`src/rtl/alu_result_stage.sv`:
```
// ALU result stage: tracks issued ALU ops through the ALU latency,
// queues {tag,data,status} in a FWFT FIFO and holds HI/LO and overflow.
module alu_result_stage #(
  parameter int DATA_WIDTH   = 32,
  parameter int CTRL_WIDTH   = 4,
  parameter int STATUS_WIDTH = 4,
  parameter int TAG_WIDTH    = 5,
  parameter int DELAY        = 0,
  parameter int DEPTH        = 4
) (
  input  logic                    clk,
  input  logic                    rst,
  input  logic                    issue_valid,
  output logic                    issue_ready,
  input  logic [CTRL_WIDTH-1:0]   issue_ctrl,
  input  logic [TAG_WIDTH-1:0]    issue_tag,
  input  logic [DATA_WIDTH-1:0]   alu_dataOut,
  input  logic [STATUS_WIDTH-1:0] alu_status,
  input  logic [DATA_WIDTH-1:0]   alu_hi,
  input  logic [DATA_WIDTH-1:0]   alu_lo,
  output logic                    res_valid,
  input  logic                    res_ready,
  output logic [TAG_WIDTH-1:0]    res_tag,
  output logic [DATA_WIDTH-1:0]   res_data,
  output logic [STATUS_WIDTH-1:0] res_status,
  output logic [DATA_WIDTH-1:0]   hi_q,
  output logic [DATA_WIDTH-1:0]   lo_q,
  output logic                    ovf_sticky,
  input  logic                    ovf_clr,
  output logic [$clog2(DEPTH):0]  occupancy
);

  localparam int AW = $clog2(DEPTH);
  localparam int OW = AW + 1;
  localparam int CW = AW + 2;
  localparam logic [CTRL_WIDTH-1:0] MULT = CTRL_WIDTH'(4'h6);

  logic                  acc;
  logic                  cap_v;
  logic [CTRL_WIDTH-1:0] cap_ctrl;
  logic [TAG_WIDTH-1:0]  cap_tag;
  logic [CW-1:0]         inflight;
  logic [OW-1:0]         occ;
  logic [AW-1:0]         wptr;
  logic [AW-1:0]         rptr;
  logic                  push;
  logic                  pop;
  logic                  full;

  logic [TAG_WIDTH-1:0]    tag_m  [DEPTH];
  logic [DATA_WIDTH-1:0]   data_m [DEPTH];
  logic [STATUS_WIDTH-1:0] stat_m [DEPTH];

  assign issue_ready = !rst &&
    ((CW'(occ) + inflight) < CW'(DEPTH));
  assign acc  = issue_valid & issue_ready;
  assign push = cap_v;
  assign pop  = res_valid & res_ready;
  assign full = (occ == OW'(DEPTH));

  generate
    if (DELAY == 0) begin : g_comb
      assign cap_v    = acc;
      assign cap_ctrl = issue_ctrl;
      assign cap_tag  = issue_tag;
      assign inflight = '0;
    end else begin : g_pipe
      logic                  sv [DELAY];
      logic [CTRL_WIDTH-1:0] sc [DELAY];
      logic [TAG_WIDTH-1:0]  st [DELAY];

      // shift accepted ops along the ALU latency
      always_ff @(posedge clk or posedge rst) begin
        if (rst) begin
          for (int i = 0; i < DELAY; i++) begin
            sv[i] <= 1'b0;
            sc[i] <= '0;
            st[i] <= '0;
          end
        end else begin
          sv[0] <= acc;
          sc[0] <= issue_ctrl;
          st[0] <= issue_tag;
          for (int i = 1; i < DELAY; i++) begin
            sv[i] <= sv[i-1];
            sc[i] <= sc[i-1];
            st[i] <= st[i-1];
          end
        end
      end

      // count ops still travelling through the ALU
      always_comb begin
        inflight = '0;
        for (int i = 0; i < DELAY; i++)
          inflight = inflight + CW'(sv[i]);
      end

      assign cap_v    = sv[DELAY-1];
      assign cap_ctrl = sc[DELAY-1];
      assign cap_tag  = st[DELAY-1];
    end
  endgenerate

  // result storage; contents are qualified by occupancy
  always_ff @(posedge clk) begin
    if (push) begin
      tag_m[wptr]  <= cap_tag;
      data_m[wptr] <= alu_dataOut;
      stat_m[wptr] <= alu_status;
    end
  end

  // fifo pointers and entry count
  always_ff @(posedge clk or posedge rst) begin
    if (rst) begin
      wptr <= '0;
      rptr <= '0;
      occ  <= '0;
    end else begin
      if (push) wptr <= wptr + AW'(1);
      if (pop)  rptr <= rptr + AW'(1);
      if (push && !pop)
        occ <= occ + OW'(1);
      else if (pop && !push)
        occ <= occ - OW'(1);
    end
  end

  // architectural HI/LO and sticky overflow
  always_ff @(posedge clk or posedge rst) begin
    if (rst) begin
      hi_q       <= '0;
      lo_q       <= '0;
      ovf_sticky <= 1'b0;
    end else begin
      if (cap_v && cap_ctrl == MULT) begin
        hi_q <= alu_hi;
        lo_q <= alu_lo;
      end
      if (cap_v && alu_status[3])
        ovf_sticky <= 1'b1;
      else if (ovf_clr)
        ovf_sticky <= 1'b0;
    end
  end

  assign occupancy  = occ;
  assign res_valid  = (occ != '0);
  assign res_tag    = res_valid ? tag_m[rptr]  : '0;
  assign res_data   = res_valid ? data_m[rptr] : '0;
  assign res_status = res_valid ? stat_m[rptr] : '0;

  // a push into a full fifo means the credit logic is broken
  always @(posedge clk) begin
    if (!rst)
      assert (!(push && full && !pop));
  end

endmodule

```
`config.mk`:
```
export PLATFORM = asap7
export DESIGN_NAME = alu_result_stage
export DESIGN_NICKNAME = d
export VERILOG_FILES = /design/src/rtl/alu_result_stage.sv
export SDC_FILE = /design/constraint.sdc
export NUM_CORES = 1
export LEC_CHECK = 0
export BUFFER_PORTS_ARGS = -buffer_cell BUFx2_ASAP7_75t_R
export CAP_MARGIN = 30
export CORE_ASPECT_RATIO = 0.7
export CORE_UTILIZATION = 55
export CORNER = WC
export DETAILED_ROUTE_END_ITERATION = 12
export GPL_TIMING_DRIVEN = 1
export PLACE_DENSITY = 0.82
export SETUP_SLACK_MARGIN = 20.0
export SYNTH_ARGS = -nofsm -noshare
export SYNTH_HDL_FRONTEND = slang
export SYNTH_SLANG_ARGS = --single-unit
```
`constraint.sdc`:
```
# times in ps, capacitances in fF
create_clock -name clk -period 660 [get_ports clk]
set_input_delay 66 -clock clk [delete_from_list [all_inputs] [get_ports clk]]
set_output_delay 66 -clock clk [all_outputs]
set_load 1 [all_outputs]
```
After elaboration in Yosys (flattened, before gate mapping)
Memories as Yosys holds them, arrays and structs flattened.
Cells that the tools add are included.

storage, ports and cells
  output and inout port bits = 111
  register bits = 72
  input bits = 114
  memories = 3
  RAM bits = 164
  logic and storage cells = 37

memory list
  name    words  width  rd ports  clocked after memory_dff  wr ports  RTL line  source
  data_m  4      32     1         0                         1         51        logic [DATA_WIDTH-1:0] data_m [DEPTH];
  tag_m   4      5      1         0                         1         50        logic [TAG_WIDTH-1:0] tag_m [DEPTH];
  stat_m  4      4      1         0                         1         52        logic [STATUS_WIDTH-1:0] stat_m [DEPTH];

operators by class
  mux-type cells = 9
  reduce and logical (&&, ||, !) cells = 11
  bitwise gates (word level) = 2
  eq/ne operators = 1
  magnitude comparators = 1
  $add $sub $neg = 4

operators with widths
  kind                                               number
  two-way mux 32 bit                                 1
  two-way mux 3 bit                                  2
  logical AND 1 bit                                  5
  two-way mux 5 bit                                  1
  adder 2 x 1 -> 2 bit (second input constant)       2
  == test 4 x 3 -> 1 bit (second input constant)     1
  two-way mux 1 bit                                  4
  two-way mux 4 bit                                  1
  nonzero test 2 bit                                 2
  adder 3 x 1 -> 3 bit (second input constant)       1
  zero test 1 bit                                    3
  < comparator 3 bit (second input constant)         1
  nonzero test 3 bit                                 1
  subtractor 3 x 1 -> 3 bit (second input constant)  1
  bitwise AND 1 bit                                  2

Longest topological paths before layout
  depth after elaboration = 7
  depth in mapped cells = 9
  gate-level depth less buffers = 7

Least setup slack after synthesis
No wires, ideal clock.

  path kind = input port to flip-flop
  start = input port rst
  end = register occ[1] (netlist: occupancy[1])
  buffers on the path = 2
  setup time = 36.0 ps
  required time = 624.0 ps
  stages on the path = 9
  path slack = 113.4 ps
  arrival time = 510.6 ps
  cells stage by stage = INVx4 AND3x1 BUFx6f BUFx2 NAND2x1 FAx1 INVx1 OR3x1 AND4x2

on the way
  longest elaborated chain between the ends = 6
  elaborated cells between the ends (all ways) = 8
  those cells by class = 1 x mux; 1 x bitwise; 6 x reduce/logical

ends and longest elaborated chain
  item                                 RTL line  source
  start, declared                      12        input logic rst,
  zero test 1 bit *                    n/a
  logical AND 1 bit *                  54        assign issue_ready = !rst &&
  bitwise AND 1 bit *                  56        assign acc = issue_valid & issue_ready;
  zero test 1 bit                      125       else if (pop && !push)
  logical AND 1 bit                    125
  nonzero test 2 bit (no source line)  n/a
  end signal, assigned                 124       occ <= occ + OW'(1);
  end signal, assigned                 126       occ <= occ - OW'(1);
  end, declared                        43        logic [OW-1:0] occ;

Every way passes the cells marked *; elsewhere a longest branch is shown, timed or not.
A chain may end at the register's enable or synchronous reset.

Worst setup path in the final report
  start = register rptr[0]
  end = output port res_tag[2]

on the way
  longest elaborated chain between the ends = 2

ends and longest elaborated chain
  item                     RTL line  source
  start, declared          45        logic [AW-1:0] rptr;
  start signal, assigned   122       if (pop) rptr <= rptr + AW'(1);
  memory read (4 x 5 bit)  n/a
  two-way mux 5 bit        150       assign res_tag = res_valid ? tag_m[rptr] : '0;
  end, declared            23        output logic [TAG_WIDTH-1:0] res_tag,

No other way between the ends.

==> run metrics <==
final period utilization=0.936; clk sink count=approximately 240; CP Launch Type=flop; Final WS setup=between 40 and 50 ps; Max IR drop VDD=about 3500 µV; Critical Path Fanout Max=between 90 and 100; LEAKAGE=roughly 2100 nW; area of the multi-input gates=about 66 µm²; Clock Latency Late Sink=~150 ps; Max-cap violations=0; core box area=285 µm²; Synth top area share=0.300; Setup WS pre-CTS=between 100 and 150 ps; RePlAce Congestion=0.552; total grt overflow=0; Setup Viol. Count Final=0; Power per Cell Area=around 9300 nW/µm²; Syn. warnings=1; mean area per synthesized cell=0.136 µm²; DP Area=~170 µm²; Clock Path Buffers=3; vias in the first global route=approximately 11,000; setup TNS=0 ps; final hold slack=10.9 ps; critical path class=reg -> out; H-tree levels=1; failing checks=max-slew violations; std cell rows=52; detailed placement HPWL=between 1500 and 2000 µm; Tot GR Track Use=0.115; most common cell in the synthesized netlist=AO21x1; Starting Density=0.560; asr flop ratio synth=0.305; root buf cell=BUFx4; cell taking the most area after synthesis=DFFHQNx1; sequential-to-total area share from yosys stat=0.470; final slew viol count=14; Worst-Margin Slew=~330 ps; Synth area leaders=DFFHQNx1 (30%), DFFASRHQNx1 (17%), AO21x1 (12%); Vias=roughly 12,000; DRT iter0 DRCs=between 400 and 500; diode count=0; Pre-antenna DRT Iters=4; layout net count=1,843; drc violations=0; CTS tree=built; DR WL/cell=between 1.5 and 2 µm; Die Area=between 300 and 400 µm²; Crit. End Element=output pin; area delta synth->final=26.0%; DIE WIDTH=between 20 and 25 µm; final instance area=just over 200 µm²; Period minus WS final=between 600 and 700 ps; Main synth FF type=DFFHQNx1; IO Pins=225; drt total wl=between 3000 and 4000 µm; #FFs+latches synth=236; crit path DAT=roughly 550 ps; Syn Inst Count=approximately 1,200; first-pass GRT wire length=~5600 µm; Via density=about 6.7; R2R Setup Slk=134 ps; Synth Cell Area=about 160 µm²; Critical Path RT=~590 ps; achievable frequency=between 1500 and 2000 MHz; antenna viol nets, final=0; status=finished, violations left; max_slew headroom=-0.0176; Fillers=roughly 1,200; Port Buffers=~220; Clock Skews=13.8 ps; largest net degree at the start of global routing=a little under 100; Hold WC Path Type=in -> reg; RSZ-0062 raised after global routing=no; Die Y-Extent=between 15 and 20 µm; total CTS buffers=27; top post-synthesis cells by count=AO21x1 (219), NOR2x1 (166), DFFHQNx1 (164), INVx1 (159), OA21x2 (106); storage element area=roughly 75 µm²; Fin. Hold Viols=0; Netlist cell types=28; share of cells above drive strength 1=0.455; Reg clk slew, reported paths=about 25 ps
==> cells in the final DEF (no fill, tap or decap), types with 2 or more instances in the layout <==
master,netlist,routed
INVx4,1,2
AND3x1,2,2
BUFx8,0,24
BUFx4,0,5
AND2x2,2,2
OA21x2,106,106
DFFHQNx1,164,164
AO21x2,9,9
NAND2x1,84,84
OA211x2,82,82
INVx1,159,161
NOR2x1,166,166
BUFx6f,8,7
AND5x2,4,4
TIEHIx1,1,72
XNOR2x2,5,5
AND4x1,2,2
DFFASRHQNx1,72,72
BUFx2,30,532
OR3x1,6,6
AO21x1,219,219
BUFx5,0,3
BUFx4f,1,7
BUFx10,0,2
==> final timing paths <==
| path | start | to | cells after the start |
|---|---|---|---|
| min in group asynchronous | rst | occupancy[2] | 5 |
| worst max register to register | occupancy[2] | occupancy[0] | 5 |
| worst min register to register | stat_m[1][0] | stat_m[1][0] | 2 |
| max in group asynchronous | rst | lo_q[3] | 5 |
| worst max-delay path | rptr[0] | res_tag[2] | 5 |
| worst min-delay path | alu_status[2] | stat_m[0][2] | 4 |
==> cell families after synthesis <==
group	synth area share
adders and majority gates	0.00128
xor gates and xnor gates	0.00502
other	0.000274
DFF	0.470
buffers and inverters	0.114
AOI/OAI and AO/OA	0.255
and+or+nand+nor	0.155
==> registers in the layout (all words and copies together), names as in the netlist <==
register,count
data_m,128
hi_q,32
lo_q,32
occupancy,3
ovf_sticky,1
rptr,2
stat_m,16
tag_m,20
wptr,2
==> layer usage <==
| layer | part of all wire | vias to the layer above | global-route usage | routed length, µm |
|---|---|---|---|---|
| M1 | - | 4855 | - | - |
| M2 | 0.34 | 6419 | 0.257 | 1250 |
| M3 | 0.49 | 852 | 0.232 | 1790 |
| M4 | 0.11 | 211 | 0.0341 | 396 |
| M5 | 0.061 | 0 | 0.0415 | 222 |
| M6 | 0 | 0 | 0 | 0 |
| M7 | 0 | - | 0 | 0 |
==> per-stage QoR <==
step                      power [W]  std cells   util
after floorplan             0.00141       1249      -
after global placement      0.00156       1507  0.607
after detailed placement    0.00157       1507  0.607
after CTS                   0.00186       1807  0.695
after global routing        0.00194       1850  0.706
final                       0.00188       1850  0.706
==> report_power, final <==
part | switching (W) | internal, W | total, W | leakage (nW)
Clock | 0.000115 | 0.000137 | 0.000252 | 115
Combinational | 0.000367 | 0.000520 | 0.000888 | 1310
Sequential | 0.000111 | 0.000623 | 0.000735 | 672
==> cell type report <==
| type | count | share of cell area |
|---|---|---|
| flip-flops and latches | 236 | 0.373 |
| multi-input cells | 693 | 0.330 |
| repair buffers | 538 | 0.198 |
| inverters | 160 | 0.0352 |
| clock buffers | 43 | 0.0312 |
| tie cells | 72 | 0.0157 |
| well taps | 104 | 0.0151 |
| clock inverters | 4 | 0.00101 |
==> critical path, stage by stage (launching register included) <==
cell and delay, ps:
DFFASRHQNx1 97, BUFx6f 101, NAND2x1 33, OA211x2 65
OA21x2 40, BUFx2 31
==> timing repair <==
action	4_1_cts	5_1_grt
setup endpoints to repair	41	41
resized for setup	2	1
hold buffers	252	43
hold endpoints to repair	234	66
setup buffers	1	0
(Power assumes the default switching activity.)
